--- config.mk ---
export PLATFORM = ihp-sg13g2
export DESIGN_NAME = control_sequencer
export DESIGN_NICKNAME = d
export VERILOG_FILES = /design/src/rtl/cpu_pkg.sv /design/src/rtl/opcode_decode.sv /design/src/rtl/control_sequencer.sv
export SDC_FILE = /design/constraint.sdc
export NUM_CORES = 1
export LEC_CHECK = 0
export BUFFER_PORTS_ARGS = -buffer_cell sg13g2_buf_2
export CAP_MARGIN = 20
export CORE_MARGIN = 17
export CORE_UTILIZATION = 52
export DETAILED_ROUTE_END_ITERATION = 6
export GPL_TIMING_DRIVEN = 0
export HOLD_SLACK_MARGIN = 0.05
export PLACE_DENSITY_LB_ADDON = 0.25
export SLEW_MARGIN = 40
export SYNTH_ARGS = -nofsm -noshare
export SYNTH_HDL_FRONTEND = slang
export SYNTH_SLANG_ARGS = --single-unit
--- constraint.sdc ---
create_clock -name clk -period 1 [get_ports clk]
set_input_delay 0.15 -clock clk [delete_from_list [all_inputs] [get_ports clk]]
set_output_delay 0.15 -clock clk [all_outputs]
set_load 0.03 [all_outputs]
--- src/rtl/cpu_pkg.sv ---
// Shared definitions for the 8-bit core control path: opcodes, writeback
// selector codes, sequencer state encoding and instruction field positions.
package cpu_pkg;

    // Opcodes (instr[15:12]); 1..7 are ALU operations
    localparam logic [3:0] OP_NOP = 4'd0;
    localparam logic [3:0] OP_LDI = 4'd8;
    localparam logic [3:0] OP_MOV = 4'd9;
    localparam logic [3:0] OP_LD  = 4'd10;
    localparam logic [3:0] OP_ST  = 4'd11;
    localparam logic [3:0] OP_JMP = 4'd12;
    localparam logic [3:0] OP_JZ  = 4'd13;
    localparam logic [3:0] OP_JAL = 4'd14;
    localparam logic [3:0] OP_HLT = 4'd15;

    // Writeback selector codes
    localparam logic [2:0] SEL_RESULT = 3'd0;
    localparam logic [2:0] SEL_DATAIN = 3'd1;
    localparam logic [2:0] SEL_NUM    = 3'd2;
    localparam logic [2:0] SEL_ADDR   = 3'd3;
    localparam logic [2:0] SEL_RY     = 3'd4;

    // Instruction field positions for a 16-bit instruction word
    localparam int OPC_MSB  = 15;
    localparam int OPC_LSB  = 12;
    localparam int RX_MSB   = 11;
    localparam int RX_LSB   = 9;
    localparam int RSVD_BIT = 8;
    localparam int NUM_MSB  = 7;
    localparam int NUM_LSB  = 0;
    localparam int RY_MSB   = 2;
    localparam int RY_LSB   = 0;

    typedef enum logic [2:0] {
        ST_FETCH  = 3'd0,
        ST_DECODE = 3'd1,
        ST_EXEC   = 3'd2,
        ST_MEM    = 3'd3,
        ST_WB     = 3'd4,
        ST_HALT   = 3'd5
    } state_e;

    // Coarse instruction class used to pick the state after DECODE
    typedef enum logic [2:0] {
        CLS_NOP    = 3'd0,
        CLS_ALU    = 3'd1,
        CLS_WB     = 3'd2,
        CLS_MEM    = 3'd3,
        CLS_BRANCH = 3'd4,
        CLS_HALT   = 3'd5
    } op_class_e;

endpackage

--- src/rtl/opcode_decode.sv ---
// Pure combinational opcode classifier: instruction class, writeback
// selector source, and memory/branch flags.
module opcode_decode
    import cpu_pkg::*;
(
    input  logic [3:0] opcode,
    output op_class_e  cls,
    output logic [2:0] wb_sel,
    output logic       is_mem,
    output logic       is_branch
);

    // Map each opcode to its class and writeback source
    always_comb begin
        cls       = CLS_ALU;
        wb_sel    = SEL_RESULT;
        is_mem    = 1'b0;
        is_branch = 1'b0;
        case (opcode)
            OP_NOP: cls = CLS_NOP;
            OP_LDI: begin
                cls    = CLS_WB;
                wb_sel = SEL_NUM;
            end
            OP_MOV: begin
                cls    = CLS_WB;
                wb_sel = SEL_RY;
            end
            OP_LD: begin
                cls    = CLS_MEM;
                wb_sel = SEL_DATAIN;
                is_mem = 1'b1;
            end
            OP_ST: begin
                cls    = CLS_MEM;
                is_mem = 1'b1;
            end
            OP_JMP, OP_JZ: begin
                cls       = CLS_BRANCH;
                is_branch = 1'b1;
            end
            OP_JAL: begin
                cls    = CLS_WB;
                wb_sel = SEL_ADDR;
            end
            OP_HLT: cls = CLS_HALT;
            default: begin
                cls    = CLS_ALU;
                wb_sel = SEL_RESULT;
            end
        endcase
    end

endmodule

--- src/rtl/control_sequencer.sv ---
// Multi-cycle control FSM: fetches into IR, then sequences decode, execute,
// data-memory access and writeback, driving datapath enables.
module control_sequencer
    import cpu_pkg::*;
#(
    parameter int MEM_TIMEOUT = 15,
    parameter int INSTR_W     = 16
) (
    input  logic               clk,
    input  logic               rst_n,
    input  logic [INSTR_W-1:0] instr,
    input  logic               instr_valid,
    input  logic               mem_ready,
    input  logic               zero,
    output logic               fetch_req,
    output logic               pc_inc,
    output logic               pc_load,
    output logic [2:0]         c_sel,
    output logic [2:0]         rx_addr,
    output logic [2:0]         ry_addr,
    output logic [7:0]         num,
    output logic [2:0]         alu_op,
    output logic               reg_we,
    output logic               mem_rd,
    output logic               mem_wr,
    output logic               halted,
    output logic               bus_error
);

    // Last wait-counter value allowed before the access is declared dead
    localparam logic [7:0] TIMEOUT_LAST = 8'(MEM_TIMEOUT - 1);

    state_e             state_q, state_d;
    logic [INSTR_W-1:0] ir_q, ir_d;
    logic [7:0]         wait_cnt_q, wait_cnt_d;
    logic               bus_error_q, bus_error_d;

    logic [3:0] opcode;
    op_class_e  cls;
    logic [2:0] wb_sel;
    logic       is_mem;
    logic       is_branch;
    logic       unused_rsvd;

    assign opcode      = ir_q[OPC_MSB:OPC_LSB];
    assign rx_addr     = ir_q[RX_MSB:RX_LSB];
    assign ry_addr     = ir_q[RY_MSB:RY_LSB];
    assign num         = ir_q[NUM_MSB:NUM_LSB];
    assign bus_error   = bus_error_q;
    // Reserved bit is carried in IR but has no meaning
    assign unused_rsvd = ir_q[RSVD_BIT];

    opcode_decode u_decode (
        .opcode    (opcode),
        .cls       (cls),
        .wb_sel    (wb_sel),
        .is_mem    (is_mem),
        .is_branch (is_branch)
    );

    // State, IR, wait counter and sticky error flag; reset abandons any access
    always_ff @(posedge clk or negedge rst_n) begin
        if (!rst_n) begin
            state_q     <= ST_FETCH;
            ir_q        <= '0;
            wait_cnt_q  <= '0;
            bus_error_q <= 1'b0;
        end else begin
            state_q     <= state_d;
            ir_q        <= ir_d;
            wait_cnt_q  <= wait_cnt_d;
            bus_error_q <= bus_error_d;
        end
    end

    // Next-state logic and control outputs; everything forced low during reset
    always_comb begin
        state_d     = state_q;
        ir_d        = ir_q;
        wait_cnt_d  = wait_cnt_q;
        bus_error_d = bus_error_q;
        fetch_req   = 1'b0;
        pc_inc      = 1'b0;
        pc_load     = 1'b0;
        c_sel       = SEL_RESULT;
        alu_op      = 3'd0;
        reg_we      = 1'b0;
        mem_rd      = 1'b0;
        mem_wr      = 1'b0;
        halted      = 1'b0;

        case (state_q)
            ST_FETCH: begin
                fetch_req = 1'b1;
                if (instr_valid) begin
                    ir_d    = instr;
                    pc_inc  = 1'b1;
                    state_d = ST_DECODE;
                end
            end
            ST_DECODE: begin
                wait_cnt_d = '0;
                case (cls)
                    CLS_ALU:  state_d = ST_EXEC;
                    CLS_WB:   state_d = ST_WB;
                    CLS_MEM:  state_d = is_mem ? ST_MEM : ST_FETCH;
                    CLS_BRANCH: begin
                        // JMP always loads; JZ only when the ALU flag is set
                        pc_load = is_branch && ((opcode == OP_JMP) || zero);
                        state_d = ST_FETCH;
                    end
                    CLS_HALT: state_d = ST_HALT;
                    default:  state_d = ST_FETCH;
                endcase
            end
            ST_EXEC: begin
                alu_op  = opcode[2:0];
                state_d = ST_WB;
            end
            ST_MEM: begin
                mem_rd = (opcode == OP_LD);
                mem_wr = (opcode == OP_ST);
                // A completion in the timeout cycle still counts as success
                if (mem_ready) begin
                    wait_cnt_d = '0;
                    state_d    = (opcode == OP_LD) ? ST_WB : ST_FETCH;
                end else if (wait_cnt_q == TIMEOUT_LAST) begin
                    bus_error_d = 1'b1;
                    state_d     = ST_HALT;
                end else begin
                    wait_cnt_d = wait_cnt_q + 8'd1;
                end
            end
            ST_WB: begin
                reg_we  = 1'b1;
                c_sel   = wb_sel;
                // JAL: Rx captures the return address in the same edge the PC jumps
                pc_load = (opcode == OP_JAL);
                state_d = ST_FETCH;
            end
            ST_HALT: halted = 1'b1;
            default: state_d = ST_FETCH;
        endcase

        if (!rst_n) begin
            fetch_req = 1'b0;
            pc_inc    = 1'b0;
            pc_load   = 1'b0;
            c_sel     = SEL_RESULT;
            alu_op    = 3'd0;
            reg_we    = 1'b0;
            mem_rd    = 1'b0;
            mem_wr    = 1'b0;
            halted    = 1'b0;
        end
    end

endmodule

--- ihp-sg13g2_excerpts/config.mk ---
# From ihp-sg13g2/config.mk (excerpt)
# A value set with ?= is a default, which the design's own settings replace.
export DONT_USE_CELLS += \
sg13g2_lgcp_1 \
sg13g2_sighold \
sg13g2_slgcp_1 \
sg13g2_dfrbp_2
export MIN_ROUTING_LAYER    ?= Metal2
export MAX_ROUTING_LAYER    ?= Metal5
--- ihp-sg13g2_excerpts/tech.lef ---
# From ihp-sg13g2/lef/sg13g2_tech.lef (excerpt)
LAYER Metal2
  TYPE ROUTING ;
  DIRECTION VERTICAL ;
  PITCH 0.48 ;
  WIDTH 0.20 ;
END Metal2
LAYER Metal3
  TYPE ROUTING ;
  DIRECTION HORIZONTAL ;
  PITCH 0.42 ;
  WIDTH 0.20 ;
END Metal3
LAYER Metal4
  TYPE ROUTING ;
  DIRECTION VERTICAL ;
  PITCH 0.48 ;
  WIDTH 0.20 ;
END Metal4
LAYER Metal5
  TYPE ROUTING ;
  DIRECTION HORIZONTAL ;
  PITCH 0.42 ;
  WIDTH 0.20 ;
END Metal5
# From ihp-sg13g2/lef/sg13g2_stdcell.lef (excerpt)
SITE CoreSite
  CLASS CORE ;
  SIZE 0.48 BY 3.78 ;
END CoreSite
--- ihp-sg13g2_excerpts/setRC.tcl ---
# From ihp-sg13g2/setRC.tcl (excerpt)
# Resistance in kohm and capacitance in pF, per um of wire. Final timing uses extracted values instead.
set_layer_rc -layer Metal2 -resistance 2.53519E-03 -capacitance 1.69121E-04
set_layer_rc -layer Metal3 -resistance 1.54329E-03 -capacitance 1.82832E-04
set_layer_rc -layer Metal4 -resistance 6.31424E-04 -capacitance 1.66454E-04
set_layer_rc -layer Metal5 -resistance 6.84051E-04 -capacitance 8.57431E-05
set_wire_rc -signal -resistance 2.07259E-03 -capacitance 1.73072E-04
set_wire_rc -clock -resistance 2.48603E-03 -capacitance 1.44812E-04
--- ihp-sg13g2_excerpts/cells.lib ---
/* Excerpt of the cell library that the flow read, with its values unchanged. Cells: for some kinds
   of gate, the type with the most total area after synthesis (run 1). It also covers part of the
   worst setup path after layout (run 1). Delay tables are given for some arcs of that path, cut to
   the rows and columns near its slews and loads. Where several tables fit an arc's edges, the
   slowest sets its delay; tables that set no delay on this path are left out. Everything else is
   left out. */
/* ihp-sg13g2/lib/sg13g2_stdcell_typ_1p20V_25C.lib */
library (sg13g2_stdcell_typ_1p20V_25C) {
  delay_model : table_lookup;
  capacitive_load_unit (1,pf);
  leakage_power_unit : "1pW";
  time_unit : "1ns";
  voltage_unit : "1V";
  input_threshold_pct_fall : 50;
  input_threshold_pct_rise : 50;
  nom_temperature : 25;
  nom_voltage : 1.2;
  output_threshold_pct_fall : 50;
  output_threshold_pct_rise : 50;
  slew_lower_threshold_pct_fall : 20;
  slew_lower_threshold_pct_rise : 20;
  slew_upper_threshold_pct_fall : 80;
  slew_upper_threshold_pct_rise : 80;
  operating_conditions (sg13g2_stdcell_typ_1p20V_25C) {
    process : 1;
    temperature : 25;
    voltage : 1.2;
  }
  lu_table_template (TIMING_DELAY_7x7ds1) {
    variable_1 : input_net_transition;
    variable_2 : total_output_net_capacitance;
  }
  cell (sg13g2_a22oi_1) {
    area : 10.8486;
    pin (Y) {
      direction : "output";
      function : "!((A1*A2)+(B1*B2))";
      timing () {
        related_pin : "B2";
        timing_sense : negative_unate;
        timing_type : combinational;
        when : "(A1 * !A2)";
        cell_fall (TIMING_DELAY_7x7ds1) {
          index_1 ("0.0186, 0.0966");
          index_2 ("0.001, 0.0234");
          values ( \
            "0.0346027, 0.128508", \
            "0.0598503, 0.170419" \
          );
        }
      }
    }
    pin (A1) {
      direction : "input";
      capacitance : 0.00310361;
    }
    pin (A2) {
      direction : "input";
      capacitance : 0.00309569;
    }
    pin (B1) {
      direction : "input";
      capacitance : 0.00303787;
    }
    pin (B2) {
      direction : "input";
      capacitance : 0.00301539;
    }
  }
  cell (sg13g2_buf_1) {
    area : 7.2576;
    cell_leakage_power : 110.317;
    pin (X) {
      direction : "output";
      function : "A";
    }
    pin (A) {
      direction : "input";
      capacitance : 0.00226339;
    }
  }
  cell (sg13g2_buf_8) {
    area : 23.5872;
    pin (X) {
      direction : "output";
      function : "A";
      timing () {
        related_pin : "A";
        timing_sense : positive_unate;
        timing_type : combinational;
        cell_fall (TIMING_DELAY_7x7ds1) {
          index_1 ("0.0186, 0.0966");
          index_2 ("0.001, 0.1872, 0.312");
          values ( \
            "0.0630408, 0.128584, 0.164302", \
            "0.100198, 0.166951, 0.202729" \
          );
        }
      }
    }
    pin (A) {
      direction : "input";
      capacitance : 0.00856578;
    }
  }
  cell (sg13g2_dfrbpq_1) {
    area : 48.9888;
    cell_leakage_power : 510.516;
    pin (Q) {
      direction : "output";
      function : "IQ";
    }
    pin (CLK) {
      direction : "input";
      capacitance : 0.00276968;
    }
    pin (D) {
      direction : "input";
      capacitance : 0.00141962;
    }
    pin (RESET_B) {
      direction : "input";
      capacitance : 0.00508666;
    }
    ff (IQ,IQN) {
      clear : "RESET_B'";
      clocked_on : "CLK";
      next_state : "D";
    }
  }
  cell (sg13g2_dfrbpq_2) {
    area : 50.8032;
    pin (Q) {
      direction : "output";
      function : "IQ";
      timing () {
        related_pin : "CLK";
        timing_sense : non_unate;
        timing_type : rising_edge;
        cell_fall (TIMING_DELAY_7x7ds1) {
          index_1 ("0.0186, 0.0966, 0.174");
          index_2 ("0.001, 0.0468, 0.078");
          values ( \
            "0.166796, 0.229169, 0.264228", \
            "0.204373, 0.266674, 0.301771", \
            "0.229688, 0.291984, 0.327085" \
          );
        }
      }
    }
    pin (CLK) {
      direction : "input";
      capacitance : 0.00277906;
    }
    pin (D) {
      direction : "input";
      capacitance : 0.00142328;
    }
    pin (RESET_B) {
      direction : "input";
      capacitance : 0.00513072;
    }
    ff (IQ,IQN) {
      clear : "RESET_B'";
      clocked_on : "CLK";
      next_state : "D";
    }
  }
  cell (sg13g2_mux2_1) {
    area : 18.144;
    cell_leakage_power : 246.339;
    pin (X) {
      direction : "output";
      function : "(!S*A0)+(S*A1)";
    }
    pin (A0) {
      direction : "input";
      capacitance : 0.00278055;
    }
    pin (A1) {
      direction : "input";
      capacitance : 0.00288461;
    }
    pin (S) {
      direction : "input";
      capacitance : 0.00505031;
    }
  }
  cell (sg13g2_nand2_1) {
    area : 7.2576;
    cell_leakage_power : 81.2456;
    pin (Y) {
      direction : "output";
      function : "!(A*B)";
    }
    pin (A) {
      direction : "input";
      capacitance : 0.00288593;
    }
    pin (B) {
      direction : "input";
      capacitance : 0.00297812;
    }
  }
  cell (sg13g2_nand2b_2) {
    area : 14.5152;
    pin (Y) {
      direction : "output";
      function : "!(!A_N*B)";
      timing () {
        related_pin : "A_N";
        timing_sense : positive_unate;
        timing_type : combinational;
        cell_fall (TIMING_DELAY_7x7ds1) {
          index_1 ("0.0186, 0.0966");
          index_2 ("0.001, 0.0468");
          values ( \
            "0.0842136, 0.188233", \
            "0.122387, 0.226631" \
          );
        }
      }
    }
    pin (A_N) {
      direction : "input";
      capacitance : 0.00219968;
    }
    pin (B) {
      direction : "input";
      capacitance : 0.00561566;
    }
  }
  cell (sg13g2_nor2_1) {
    area : 7.2576;
    cell_leakage_power : 82.9235;
    pin (Y) {
      direction : "output";
      function : "!(A+B)";
    }
    pin (A) {
      direction : "input";
      capacitance : 0.00304068;
    }
    pin (B) {
      direction : "input";
      capacitance : 0.00291906;
    }
  }
  cell (sg13g2_nor3_2) {
    area : 16.3296;
    pin (Y) {
      direction : "output";
      function : "!(A+B+C)";
      timing () {
        related_pin : "A";
        timing_sense : negative_unate;
        timing_type : combinational;
        cell_rise (TIMING_DELAY_7x7ds1) {
          index_1 ("0.0186, 0.0966");
          index_2 ("0.001, 0.0468");
          values ( \
            "0.0698204, 0.274513", \
            "0.0948904, 0.301871" \
          );
        }
      }
    }
    pin (A) {
      direction : "input";
      capacitance : 0.00575969;
    }
    pin (B) {
      direction : "input";
      capacitance : 0.0057518;
    }
    pin (C) {
      direction : "input";
      capacitance : 0.00557185;
    }
  }
}
After elaboration in Yosys (flattened, before gate mapping) --
Cells that the tools add are included.
Word-level totals: flip-flop bits (word level) 28, input port bits 21, output and inout port bits 28, logic and storage cells 75
Operators by class: add/subtract/negate cells 1, equal/unequal tests 22, muxes and demuxes 34, bitwise operators 2, reductions and logical operators 12
Operator list (number):
- $eq 4x4->1 const B | 8
- $pmux 3 s5 | 2
- $mux 3 | 8
- $pmux 3 s4 | 2
- $mux 1 | 17
- $mux 8 | 2
- $pmux 8 s2 | 1
- $eq 3x2->1 const B | 4
- $eq 3x3->1 const B | 4
- $add 8x1->8 const B | 1
- $eq 8x4->1 const B | 1
- $eq 3x1->1 const B | 2
- $ne 3x3->1 const B | 2
- $reduce_and 3->1 | 2
- $logic_not 4->1 | 1
- $reduce_and 2->1 | 2
- $reduce_or 2->1 | 2
- $logic_not 3->1 | 1
- $reduce_or 3->1 | 1
- $mux 2 | 1
- $ne 2x2->1 const B | 1
- $not 1->1 | 2
- $pmux 1 s2 | 1
- $reduce_bool 2->1 | 1
- other kinds (2) | 2

Depth between registers and ports, before layout --
Gate-level depths: netlist (run 1).
depth after elaboration 7, gate-level depth with buffers 6, mapped depth without buffers 4

By module --
A second synthesis (run 1) with hierarchy kept.
Unflattened totals: cells, all modules 176, area, all modules 2864.9 µm²
Modules (own cells, without submodules):
- control_sequencer | instances 1, cells an instance 160, area an instance 2699.8 µm², sequential area each 1322.7 µm²
- opcode_decode | instances 1, cells an instance 16, area an instance 165.1 µm², sequential area each 0.0 µm²

Worst setup path after synthesis (run 1) --
No wires, ideal clock.
path type reg-to-output, start reg state_q[2], end out c_sel[1], arrival time 1.090 ns, required time 0.850 ns, slack -0.240 ns, cell stages (with the launch flop) 6, path buffers 1, cell sequence dfrbpq_1 buf_8 nand3b_1 nor2_1 nand2_1 nor3_1
On the way: word-level cells in the longest chain between the ends 3
Ends and longest elaborated chain:
- start: declaration | line control_sequencer.sv:33 | state_e state_q, state_d;
- start signal: assignment | line control_sequencer.sv:69 | state_q <= state_d;
- $eq 3x3->1 | line control_sequencer.sv:92 | case (state_q)
- $mux 3 | line control_sequencer.sv:92
- $mux 3 | line control_sequencer.sv:145 | if (!rst_n) begin
- end: declaration | line control_sequencer.sv:18 | output logic [2:0] c_sel,
Every way passes these cells.

Final worst setup path (run 1) --
start reg state_q[2], end out pc_load
On the way: word-level cells in the longest chain between the ends 3, elaborated cells between the ends (all ways) 4, those cells by class eq/ne: 2; mux: 2
Ends and longest elaborated chain:
- $eq 3x3->1 or $eq 3x1->1 (tied branches) | line control_sequencer.sv:92
- $pmux 1 s2 * | line control_sequencer.sv:92
- $mux 1 * | line control_sequencer.sv:145
- end: declaration | line control_sequencer.sv:17 | output logic pc_load,
Mark *: on every way between the ends. The rest lies on a longest branch, timed or not.

Cells and area after synthesis (run 1), for the excerpt's cell types --
Cells by type:
- dfrbpq_1 | number 27, total area 1322.7 µm²
- mux2_1 | number 16, total area 290.3 µm²
- buf_1 | number 15, total area 108.9 µm²
- nor2_1 | number 12, total area 87.1 µm²
- nand2_1 | number 10, total area 72.6 µm²
- buf_8 | number 1, total area 23.6 µm²
- nand2b_2 | number 1, total area 14.5 µm²
- a22oi_1 | number 1, total area 10.8 µm²
- types not in the excerpt (20) | number 70, total area 722.1 µm²
- all cells | number 153, total area 2652.6 µm²

Slew, load and delay along the final worst setup path (run 1) --
Loads are pin plus wire capacitance. Wire resistance can move a delay away from a plain table lookup.
Start of the path: path type reg-to-output, launch clock arrival 0.1908 ns
Arc by arc:
- dfrbpq_2 | timing arc CLK->Q, transitions rise->fall, wire delay to the input 0.0000 ns, slew at the input 0.0467 ns, fanout 2, output load 0.0187 pF, cell delay 0.2042 ns, arrival at the output 0.3950 ns
- buf_8 | timing arc A->X, transitions fall->fall, wire delay to the input 0.0003 ns, slew at the input 0.0414 ns, fanout 3, output load 0.0139 pF, cell delay 0.0784 ns, arrival at the output 0.4737 ns
- nand2b_2 | timing arc A_N->Y, transitions fall->fall, wire delay to the input 0.0002 ns, slew at the input 0.0215 ns, fanout 3, output load 0.0165 pF, cell delay 0.1208 ns, arrival at the output 0.5947 ns
- buf_2 | timing arc A->X, transitions fall->fall, wire delay to the input 0.0002 ns, slew at the input 0.0630 ns, fanout 2, output load 0.0122 pF, cell delay 0.0968 ns, arrival at the output 0.6917 ns
- buf_8 | timing arc A->X, transitions fall->fall, wire delay to the input 0.0001 ns, slew at the input 0.0320 ns, fanout 4, output load 0.0211 pF, cell delay 0.0765 ns, arrival at the output 0.7683 ns
- nor2_2 | timing arc B->Y, transitions fall->rise, wire delay to the input 0.0004 ns, slew at the input 0.0236 ns, fanout 1, output load 0.0078 pF, cell delay 0.0534 ns, arrival at the output 0.8220 ns
- a22oi_1 | timing arc B2->Y, transitions rise->fall, wire delay to the input 0.0002 ns, slew at the input 0.0547 ns, fanout 1, output load 0.0069 pF, cell delay 0.0730 ns, arrival at the output 0.8951 ns
- nor3_2 | timing arc A->Y, transitions fall->rise, wire delay to the input 0.0001 ns, slew at the input 0.0785 ns, fanout 1, output load 0.0128 pF, cell delay 0.1420 ns, arrival at the output 1.0372 ns
- buf_8 | timing arc A->X, transitions rise->rise, wire delay to the input 0.0002 ns, slew at the input 0.1156 ns, fanout 1, output load 0.0329 pF, cell delay 0.1124 ns, arrival at the output 1.1498 ns
End of the path: arrival time 1.1502 ns, required time 0.8500 ns, slack -0.3002 ns

==> impl_metrics.py, run 1 <==
metrics = {
    "placed_design": {
        "dp.final_hpwl_um": 4060,
        "port-buffer-count": 47,
        "placed_area_um2": 3220,
        "gpl.final_weighted_congestion": 0.508,
        "detailedPlace.worstSlack_ns": -0.668,
    },
    "grt": {
        "grt_first_pass_wirelength_um": 9810,
        "first_global_vias": 1479,
        "largest_net_degree_at_the_start_of_global_routing": 9,
        "groute.usage.overall_pct": 8.32,
        "number_of_antenna_violations_at_the_first_check_in_global_routing": 0,
        "overflow": 0,
    },
    "sta": {
        "timing.max_slew.rel_slack_pct": 93.3,
        "fanout_violations": 0,
        "least_margin_pin_slew_ns": 0.168,
        "final_period_minus_worst_setup_slack_ns": 1.30,
        "final_max_slew_viol_count": 0,
        "max_freq_mhz": 769,
        "unrepaired_setup_endpoints_after_global_routing": "yes",
        "clock-skew-final_ns": 0.00742,
        "whs_ns": 0.146,
        "timing_hold_violations_final": 0,
        "setup_ws_ns": -0.300,
        "min_period_over_period_pct": 130,
        "setup_viol_count_final": 32,
    },
    "clock_network": {
        "cts_htree_levels": 2,
        "tritoncts_num_sinks": 27,
        "tritoncts_clock_tree": "built",
        "cts.clk_slew.worst_paths_ns": 0.05,
        "later_pin_clock_latency_in_the_skew_report_ns": 0.20,
        "ctsLongestPathBuffers": 2,
        "cts_made_buffers": 5,
        "cts_root_buffer": "sg13g2_buf_4",
        "cts_hold_bufs": 0,
    },
    "synth": {
        "synthesis.area_per_instance_um2": 17.3,
        "postSynthNetCount": 174,
        "synth-seq-cells": 27,
        "yosys_warnings": 1,
        "post_synth_num_cell_types": 28,
        "seq_area_frac_synth_pct": 49.9,
        "netlist_instances": 153,
        "netlist_area_before_placement_um2": 2650,
    },
    "status": {
        "failing_checks": "negative setup slack",
        "result_of_the_run": "finished with violations",
    },
    "cells_and_area": {
        "n_fill_cell": 168,
        "nNetsFinal": 263,
        "area.growth.synth_to_final_pct": 49.3,
        "fin_area_um2": 3960,
        "final_layout_size_suffix_gt1_share_pct": 46.9,
        "antenna_cells_inserted": 0,
    },
    "setup_path": {
        "highest_fanout_seen_on_the_critical_path": 4,
        "required_ns": 0.85,
        "critPathKind": "flip-flop to primary output",
        "worstPathBufferInverterCount": 4,
        "cp_top_family": "buffers and inverters",
        "path_common_cell": "sg13g2_buf_8",
        "crit_slowest_cell": "sg13g2_dfrbpq_2",
        "critPathCaptureType": "primary output",
        "worstPathCellList": "buf_8 > nand2b_2 > buf_2 > buf_8 > nor2_2 > a22oi_1 > nor3_2 > buf_8",
        "cpPeakStageDelay_ns": 0.20,
        "timing.critical_path.arrival_ns": 1.15,
        "crit_path_start_kind": "flip-flop",
    },
    "detailed_routing": {
        "final_routed_wirelength_across_all_metal_layers_um": 7140,
        "drt-initial-drc-count": 106,
        "drc": 0,
        "avgViaCountPerCell": 5.92,
        "drt.antenna.violating_nets": 0,
        "routed_wire_length_per_instance_um": 29.6,
        "drt_first_pass_iters": 4,
        "vias": 1427,
    },
    "floorplan": {
        "die_area_um2": 11100,
        "initial_core_util_pct": 54.9,
        "rows": 18,
        "die_w_um": 105,
        "top_level_ports": 49,
        "floorplan.tapcells": 0,
        "design.core.area_um2": 4830,
        "floorplan.die.height_um": 105,
    },
    "power": {
        "power_density_nw_per_um2": 520,
        "static-leakage-power_nw": 97.0,
        "max-vdd-ir-drop_mv": 8.45,
        "finalPower_mw": 2.06,
    },
    "job": {
        "cap_violations": 0,
    },
    "worst_hold_path": {
        "hp-class": "input pin to flip-flop",
    },
}
==> worst register-to-register path, delay by kind of cell (launching register included) <==
kind,cells,stage delay (ns)
XOR/XNOR,1,0.09
buffers and inverters,5,0.43
flip-flops,1,0.20
AND/OR/NAND/NOR,3,0.31
==> registers in the layout (all words and copies together) (netlist names) <==
signal,cells
ir_q,15
state_q,3
bus_error,1
wait_cnt_q,8
==> worst paths after layout <==
check	startpoint	to	slack (ns)	cells after the start
max reg2reg	state_q[2]$_DFFE_PN0P_	wait_cnt_q[7]$_DFFE_PN0P_	-0.14	9
min	instr[5]	ir_q[5]$_DFFE_PN0P_	0.15	2
min reg2reg	bus_error$_DFFE_PN0P_	bus_error$_DFFE_PN0P_	0.31	1
max in group asynchronous	rst_n	ir_q[4]$_DFFE_PN0P_	0.58	3
max	state_q[2]$_DFFE_PN0P_	pc_load	-0.30	8
min in group asynchronous	rst_n	ir_q[7]$_DFFE_PN0P_	0.17	1
==> where the power goes <==
group / switching (mW) / internal [mW]
registers: 0.0181 / 1.46
logic: 0.0879 / 0.0794
clock network: 0.221 / 0.188
==> cells in the mapped netlist <==
cell	instances	share of area, %
sg13g2_nor4_1	5	2.1
sg13g2_nand2b_1	7	2.4
sg13g2_buf_16	1	1.7
sg13g2_nand3_1	2	0.68
sg13g2_or4_1	1	0.55
sg13g2_nand2_1	10	2.7
sg13g2_buf_8	1	0.89
sg13g2_nor2_1	12	3.3
sg13g2_a22oi_1	1	0.41
sg13g2_dfrbpq_1	27	50
sg13g2_buf_1	15	4.1
sg13g2_nand3b_1	2	0.96
sg13g2_and2_1	5	1.7
sg13g2_nand4_1	1	0.41
sg13g2_buf_4	1	0.55
sg13g2_o21ai_1	7	2.4
sg13g2_xor2_1	3	1.6
sg13g2_xnor2_1	4	2.2
sg13g2_nand2b_2	1	0.55
sg13g2_nor2b_1	3	1.0
sg13g2_nor2_2	1	0.41
sg13g2_or2_1	4	1.4
sg13g2_buf_2	2	0.68
sg13g2_nor3_1	9	3.1
sg13g2_inv_1	7	1.4
sg13g2_a21o_1	2	0.96
sg13g2_mux2_1	16	11
sg13g2_a21oi_1	3	1.0
==> metrics by stage <==
| step | utilization [%] | TNS [ns] | cells |
|---|---|---|---|
| floorplan | - | -0.0168 | 153 |
| global placement | 64.9 | -2.11 | 200 |
| detailed placement | 66.6 | -9.17 | 211 |
| CTS | 78.1 | -1.78 | 236 |
| global route | 81.9 | -5.74 | 241 |
| finish | 81.9 | -3.86 | 241 |
==> repair_timing <==
item	CTS	global route
setup buffers	21	10
endpoints found under the setup margin	36	38
pin swaps	10	15
gates resized for setup	57	24
==> area by class of cell <==
type                            count  area (µm²)  share of cell area, %
Buffer                             18         189                   4.76
Clock buffer                        5        72.6                   1.83
Clock inverter                      1        5.44                  0.137
Inverter                            7        38.1                  0.962
Multi-Input combinational cell     99        1240                   31.3
Sequential cell                    27        1330                   33.7
Timing Repair Buffer               84        1080                   27.3
==> cells in the final DEF (no fill, tap or decap), drive strengths merged <==
cell type / n
inv: 8
a22oi: 1
nand3b: 2
xnor2: 4
xor2: 3
nand2b: 8
dfrbpq: 27
nor2b: 3
o21ai: 7
a21oi: 3
nand3: 2
nor3: 9
buf: 107
nor2: 13
a21o: 2
and2: 5
or4: 1
nand4: 1
mux2: 16
nor4: 5
nand2: 10
or2: 4
==> kinds of logic (layout without fill, tap and decap cells) <==
group,Yosys count,in the layout,synth area share [%]
AO/OA/AOI/OAI,13,13,4.79
multiplexers,16,16,10.9
flip-flops,27,27,49.9
XOR/XNOR,7,7,3.83
AND/OR/NAND/NOR,63,63,21.2
buffers and inverters,27,115,9.37
==> per-layer routing <==
layer	vias to the layer above	share of wire (%)	routed length, µm	GRT usage [%]
Metal5	-	0	0	0
Metal4	0	7.7	549	1.15
Metal3	66	40	2830	11.4
Metal2	664	53	3760	22.2
Metal1	697	-	-	-
No activity file was read; power rests on OpenSTA's default activity.
==> run 2: changes to the inputs <==
- clock period: 1 -> 1.4 ns (I/O delays scaled with it)
==> run 2 against run 1 <==
  * Clock-buffer cell count is the same
  * Clock power shrank 27%
  * Die area is the same
  * Hold slack gained 0.047 ns
  * Non-clock buffer count shrank 16
  * Cell count shrank 6.6%
  * Critical path depth is the same
  * Final area shrank 14%
  * Power shrank 29%
  * The flow now finishes without violations
==> impl_metrics.py, run 2 (synthesis results as in run 1) <==
metrics = {
    "sta": {
        "final_max_slew_viol_count": 0,
        "fanout_violations": 0,
        "least_margin_pin_slew_ns": 0.251,
        "clock-skew-final_ns": 0.0110,
        "max_freq_mhz": 735,
        "setup_ws_ns": 0.0389,
        "timing.max_slew.rel_slack_pct": 90.0,
        "final_period_minus_worst_setup_slack_ns": 1.36,
        "timing_hold_violations_final": 0,
        "min_period_over_period_pct": 97.2,
        "setup_viol_count_final": 0,
    },
    "setup_path": {
        "critPathCaptureType": "primary output",
        "crit_path_start_kind": "flip-flop",
        "critPathKind": "flip-flop to primary output",
        "regToRegEndpoint": "wait_cnt_q[1]$_DFFE_PN0P_",
        "r2r-start": "state_q[2]$_DFFE_PN0P_",
        "r2r_slack_ns": 0.12,
        "r2r.worst_path.cells": 10,
        "timing.critical_path.arrival_ns": 1.15,
        "highest_fanout_seen_on_the_critical_path": 8,
        "required_ns": 1.19,
    },
    "cells_and_area": {
        "regArea_um2": 1320,
        "largest_register_ffs": 15,
        "top_library_cells_by_usage_in_the_layout_fill_and_taps_aside": "sg13g2_buf_2, sg13g2_buf_1, sg13g2_dfrbpq_1",
        "layout_top_registers": "ir_q (15), wait_cnt_q (8), state_q (3)",
        "layout_commonest_cell": "sg13g2_buf_2",
        "multi_input_area_um2": 1110,
        "largest_register": "ir_q",
        "final_layout_size_suffix_gt1_share_pct": 30.2,
        "nNetsFinal": 247,
        "n_fill_cell": 227,
        "antenna_cells_inserted": 0,
        "fin_area_um2": 3420,
        "area.growth.synth_to_final_pct": 29.1,
    },
    "status": {
        "result_of_the_run": "complete, no violations",
    },
    "grt": {
        "first_global_vias": 1327,
        "groute.usage.overall_pct": 7.35,
        "overflow": 0,
        "grt_first_pass_wirelength_um": 8800,
        "largest_net_degree_at_the_start_of_global_routing": 9,
        "number_of_antenna_violations_at_the_first_check_in_global_routing": 0,
    },
    "power": {
        "power_density_nw_per_um2": 426,
        "static-leakage-power_nw": 112,
        "max-vdd-ir-drop_mv": 4.26,
    },
    "detailed_routing": {
        "final_routed_wirelength_across_all_metal_layers_um": 5570,
        "avgViaCountPerCell": 5.66,
        "drt.antenna.violating_nets": 0,
        "routed_wire_length_per_instance_um": 24.8,
        "drt_first_pass_iters": 4,
        "drc": 0,
        "drt-initial-drc-count": 98,
        "vias": 1273,
    },
    "worst_hold_path": {
        "min_to": "ir_q[0]$_DFFE_PN0P_",
        "hold_path_start": "instr[0]",
        "hp-class": "input pin to flip-flop",
        "min_path_cells": 2,
    },
    "placed_design": {
        "placed_area_um2": 3160,
        "port-buffer-count": 47,
        "dp.final_hpwl_um": 4180,
        "gpl.final_weighted_congestion": 0.508,
        "detailedPlace.worstSlack_ns": -0.0626,
    },
    "clock_network": {
        "ctsLongestPathBuffers": 2,
        "later_pin_clock_latency_in_the_skew_report_ns": 0.20,
        "tritoncts_num_sinks": 27,
        "tritoncts_clock_tree": "built",
        "cts.clk_slew.worst_paths_ns": 0.05,
        "cts_htree_levels": 2,
        "cts_made_buffers": 5,
        "cts_root_buffer": "sg13g2_buf_4",
    },
    "floorplan": {
        "floorplan.tapcells": 0,
        "design.core.area_um2": 4830,
        "initial_core_util_pct": 54.9,
        "rows": 18,
        "die_area_um2": 11100,
        "die_w_um": 105,
        "top_level_ports": 49,
        "floorplan.die.height_um": 105,
    },
    "job": {
        "cap_violations": 0,
    },
}
run 2: worst max-delay path, stage by stage, from the launching register on:
cell and delay, ns:
sg13g2_dfrbpq_2 0.21, sg13g2_buf_16 0.08, sg13g2_nand2b_2 0.13, sg13g2_buf_8 0.10, sg13g2_buf_16 0.07, sg13g2_nor2_2 0.05
sg13g2_a22oi_1 0.08, sg13g2_nor3_2 0.13, sg13g2_buf_8 0.11
run 2: area by class of cell:
| type | count | area share (%) |
|---|---|---|
| Clock inverter | 1 | 0.159 |
| Sequential cell | 27 | 38.7 |
| Buffer | 19 | 5.88 |
| Clock buffer | 5 | 2.12 |
| Timing Repair Buffer | 67 | 19.7 |
| Inverter | 7 | 1.11 |
| Multi-Input combinational cell | 99 | 32.4 |
run 2: repair_timing:
action	in CTS	in global routing
endpoints found under the setup margin	5	16
setup buffers	7	4
pin swaps	1	4
resized for setup	6	14
hold buffers	0	0
run 2: where the power goes:
group | switching, mW | internal (mW)
sequential | 0.0109 | 1.04
clock | 0.162 | 0.134
combinational | 0.0572 | 0.0495
run 2: through the flow:
step | total power, mW | instances | hold slack [ns] | utilization (%) | setup TNS [ns]
after floorplan | 1.12 | 153 | 0.293 | - | 0
after global placement | 1.16 | 200 | 0.273 | 63.7 | -0.0929
after detailed placement | 1.17 | 211 | 0.282 | 65.4 | -0.145
after CTS | 1.46 | 224 | 0.191 | 68.5 | -0.0399
after global routing | 1.50 | 225 | 0.181 | 70.8 | -0.0590
final | 1.46 | 225 | 0.192 | 70.8 | 0
run 2: routing by layer:
layer | global-route usage (%) | vias up | wire length [µm]
Metal5 | 0 | - | 0
Metal4 | 0.397 | 0 | 338
Metal3 | 9.71 | 43 | 2260
Metal2 | 20.8 | 564 | 2980
Metal1 | - | 666 | -
run 2: how the worst max path moves through the flow:
stage	from	end	slack [ns]	cells past startpoint
2_1_floorplan	state_q[2]$_DFFE_PN0P_	c_sel[1]	0.10	5
3_3_place_gp	rst_n	c_sel[1]	-0.05	6
3_5_place_dp	rst_n	c_sel[1]	-0.06	8
4_1_cts	state_q[2]$_DFFE_PN0P_	pc_load	-0.02	9
5_1_grt	rst_n	c_sel[1]	-0.03	8
6_report	state_q[2]$_DFFE_PN0P_	pc_load	0.04	8
==> run 3: changes to the inputs <==
- CORE_ASPECT_RATIO: unset -> 1.4
- CORE_UTILIZATION: 52 -> 47
- clock period: 1.4 -> 1.1 ns (I/O delays scaled with it)
==> run 3 against run 2 <==
  * Clock-buffer cell count stayed put
  * Non-clock buffer count is 21 higher
  * Register-to-register slack lost 0.10 ns
  * Sequential share of layout area fell by 4.6 points
  * Combinational power grew 58%
  * Sequential cell count unchanged
  * The flow now finishes with violations (negative setup slack)
  * Die area up 7.8%
  * Final area up 14%
  * Via count up 12%
==> impl_metrics.py, run 3 (synthesis results as in run 1) <==
metrics = {
    "cells_and_area": {
        "multi_input_area_um2": 1200,
        "regArea_um2": 1340,
        "largest_register": "ir_q",
        "area.growth.synth_to_final_pct": 47.7,
        "layout_commonest_cell": "sg13g2_buf_2",
        "final_layout_size_suffix_gt1_share_pct": 40.2,
        "fin_area_um2": 3920,
        "largest_register_ffs": 15,
        "layout_top_registers": "ir_q (15), wait_cnt_q (8), state_q (3)",
        "n_fill_cell": 236,
        "fin_cells": 246,
        "nNetsFinal": 268,
        "antenna_cells_inserted": 0,
        "top_library_cells_by_usage_in_the_layout_fill_and_taps_aside": "sg13g2_buf_2, sg13g2_buf_1, sg13g2_buf_8, sg13g2_dfrbpq_1, sg13g2_mux2_1",
    },
    "power": {
        "power_density_nw_per_um2": 483,
        "internal-power_mw": 1.59,
        "finalPower_mw": 1.89,
        "share_seq_of_total_power_pct": 71.0,
        "max-vdd-ir-drop_mv": 4.60,
        "p_sw_uw": 307,
        "comb_power_share_pct": 8.9,
        "sw_share_pct": 16.2,
        "pwr-share-clk_pct": 20.0,
        "static-leakage-power_nw": 134,
    },
    "floorplan": {
        "initial_core_util_pct": 48.5,
        "floorplan.die.height_um": 123,
        "design.core.area_um2": 5470,
        "top_level_ports": 49,
        "die_w_um": 97.5,
        "floorplan.tapcells": 0,
        "die_area_um2": 12000,
        "rows": 23,
    },
    "sta": {
        "timing.max_slew.rel_slack_pct": 89.8,
        "max_freq_mhz": 834,
        "unrepaired_setup_endpoints_after_global_routing": "yes",
        "final_period_minus_worst_setup_slack_ns": 1.20,
        "least_margin_pin_slew_ns": 0.257,
        "setup_viol_count_final": 12,
        "clock-skew-final_ns": 0.00288,
        "fanout_violations": 0,
        "final_max_slew_viol_count": 0,
        "setup_ws_ns": -0.0995,
        "timing_hold_violations_final": 0,
        "min_period_over_period_pct": 109,
    },
    "status": {
        "result_of_the_run": "finished with violations",
        "failing_checks": "negative setup slack",
    },
    "clock_network": {
        "cts_made_buffers": 5,
        "cts_htree_levels": 2,
        "later_pin_clock_latency_in_the_skew_report_ns": 0.20,
        "cts.clk_slew.worst_paths_ns": 0.05,
        "cts_root_buffer": "sg13g2_buf_4",
        "tritoncts_clock_tree": "built",
        "tritoncts_num_sinks": 27,
        "cts_hold_bufs": 0,
        "ctsLongestPathBuffers": 2,
    },
    "setup_path": {
        "required_ns": 0.94,
        "r2r_slack_ns": 0.02,
        "highest_fanout_seen_on_the_critical_path": 4,
        "timing.critical_path.arrival_ns": 1.03,
        "critPathKind": "flip-flop to primary output",
        "critPathCaptureType": "primary output",
        "crit_path_start_kind": "flip-flop",
    },
    "grt": {
        "first_global_vias": 1310,
        "groute.usage.overall_pct": 6.83,
        "grt_first_pass_wirelength_um": 8760,
        "overflow": 0,
        "number_of_antenna_violations_at_the_first_check_in_global_routing": 0,
        "largest_net_degree_at_the_start_of_global_routing": 9,
    },
    "detailed_routing": {
        "drt-initial-drc-count": 106,
        "drt.antenna.violating_nets": 0,
        "drt_first_pass_iters": 4,
        "final_routed_wirelength_across_all_metal_layers_um": 6480,
        "vias": 1429,
        "routed_wire_length_per_instance_um": 26.3,
        "avgViaCountPerCell": 5.81,
        "drc": 0,
    },
    "placed_design": {
        "port-buffer-count": 47,
        "inst_count_dp": 210,
        "detailedPlace.worstSlack_ns": -0.396,
        "gpl.final_weighted_congestion": 0.530,
        "placed_area_um2": 3170,
        "dp.final_hpwl_um": 4230,
    },
    "worst_hold_path": {
        "hp-class": "input pin to flip-flop",
    },
    "job": {
        "cap_violations": 0,
    },
}
[run 3: what timing repair did]
action                                 4_1_cts  5_1_grt
resized for setup                           41       41
endpoints found under the hold margin        0        0
setup buffers                               14       23
pin swaps                                   11       16
setup endpoints to repair                   25       16
[run 3: critical path, cell delays in order (launching register included)]
cell             delay (ns)
sg13g2_dfrbpq_2        0.20
sg13g2_buf_8           0.08
sg13g2_nand3b_1        0.14
sg13g2_nor2_2          0.09
sg13g2_nand2_2         0.08
sg13g2_nor3_2          0.13
sg13g2_buf_8           0.11
[run 3: per-layer routing]
metal	up-vias	global-route usage (%)	wire length (µm)
Metal5	-	0	0
Metal4	0	0.0399	307
Metal3	53	8.64	2270
Metal2	672	20.0	3900
Metal1	704	-	-
[run 3: metrics by stage]
step           util [%]  hold WS [ns]  setup TNS, ns
2_1_floorplan         -         0.262              0
3_3_place_gp       56.7         0.275          -1.16
3_5_place_dp       58.0         0.276          -4.44
4_1_cts            64.8         0.155         -0.504
5_1_grt            71.7         0.147          -1.42
6_report           71.7         0.157         -0.661
[run 3: worst paths after layout]
kind | startpoint | depth (start not counted) | end
worst max-delay path | state_q[1]$_DFFE_PN0P_ | 6 | c_sel[2]
min in group asynchronous | rst_n | 1 | wait_cnt_q[7]$_DFFE_PN0P_
worst min register to register | bus_error$_DFFE_PN0P_ | 1 | bus_error$_DFFE_PN0P_
worst min-delay path | instr[9] | 2 | ir_q[9]$_DFFE_PN0P_
max in group asynchronous | rst_n | 3 | ir_q[6]$_DFFE_PN0P_
worst max register to register | state_q[1]$_DFFE_PN0P_ | 7 | ir_q[6]$_DFFE_PN0P_
[run 3: area by class of cell]
type / instances / share of cell area [%]
Sequential cell: 27 / 34.1
Multi-Input combinational cell: 99 / 30.5
Timing Repair Buffer: 89 / 26.9
Buffer: 18 / 5.56
Clock buffer: 5 / 1.85
Inverter: 7 / 1.02
Clock inverter: 1 / 0.139
[run 3: power groups by stage]
stage	Combinational, mW	Clock, mW	Sequential, mW
final	0.169	0.379	1.35
after global routing	0.181	0.418	1.35
after CTS	0.148	0.388	1.34
after detailed placement	0.134	0	1.36
after global placement	0.126	0	1.36
after floorplan	0.0674	0	1.35
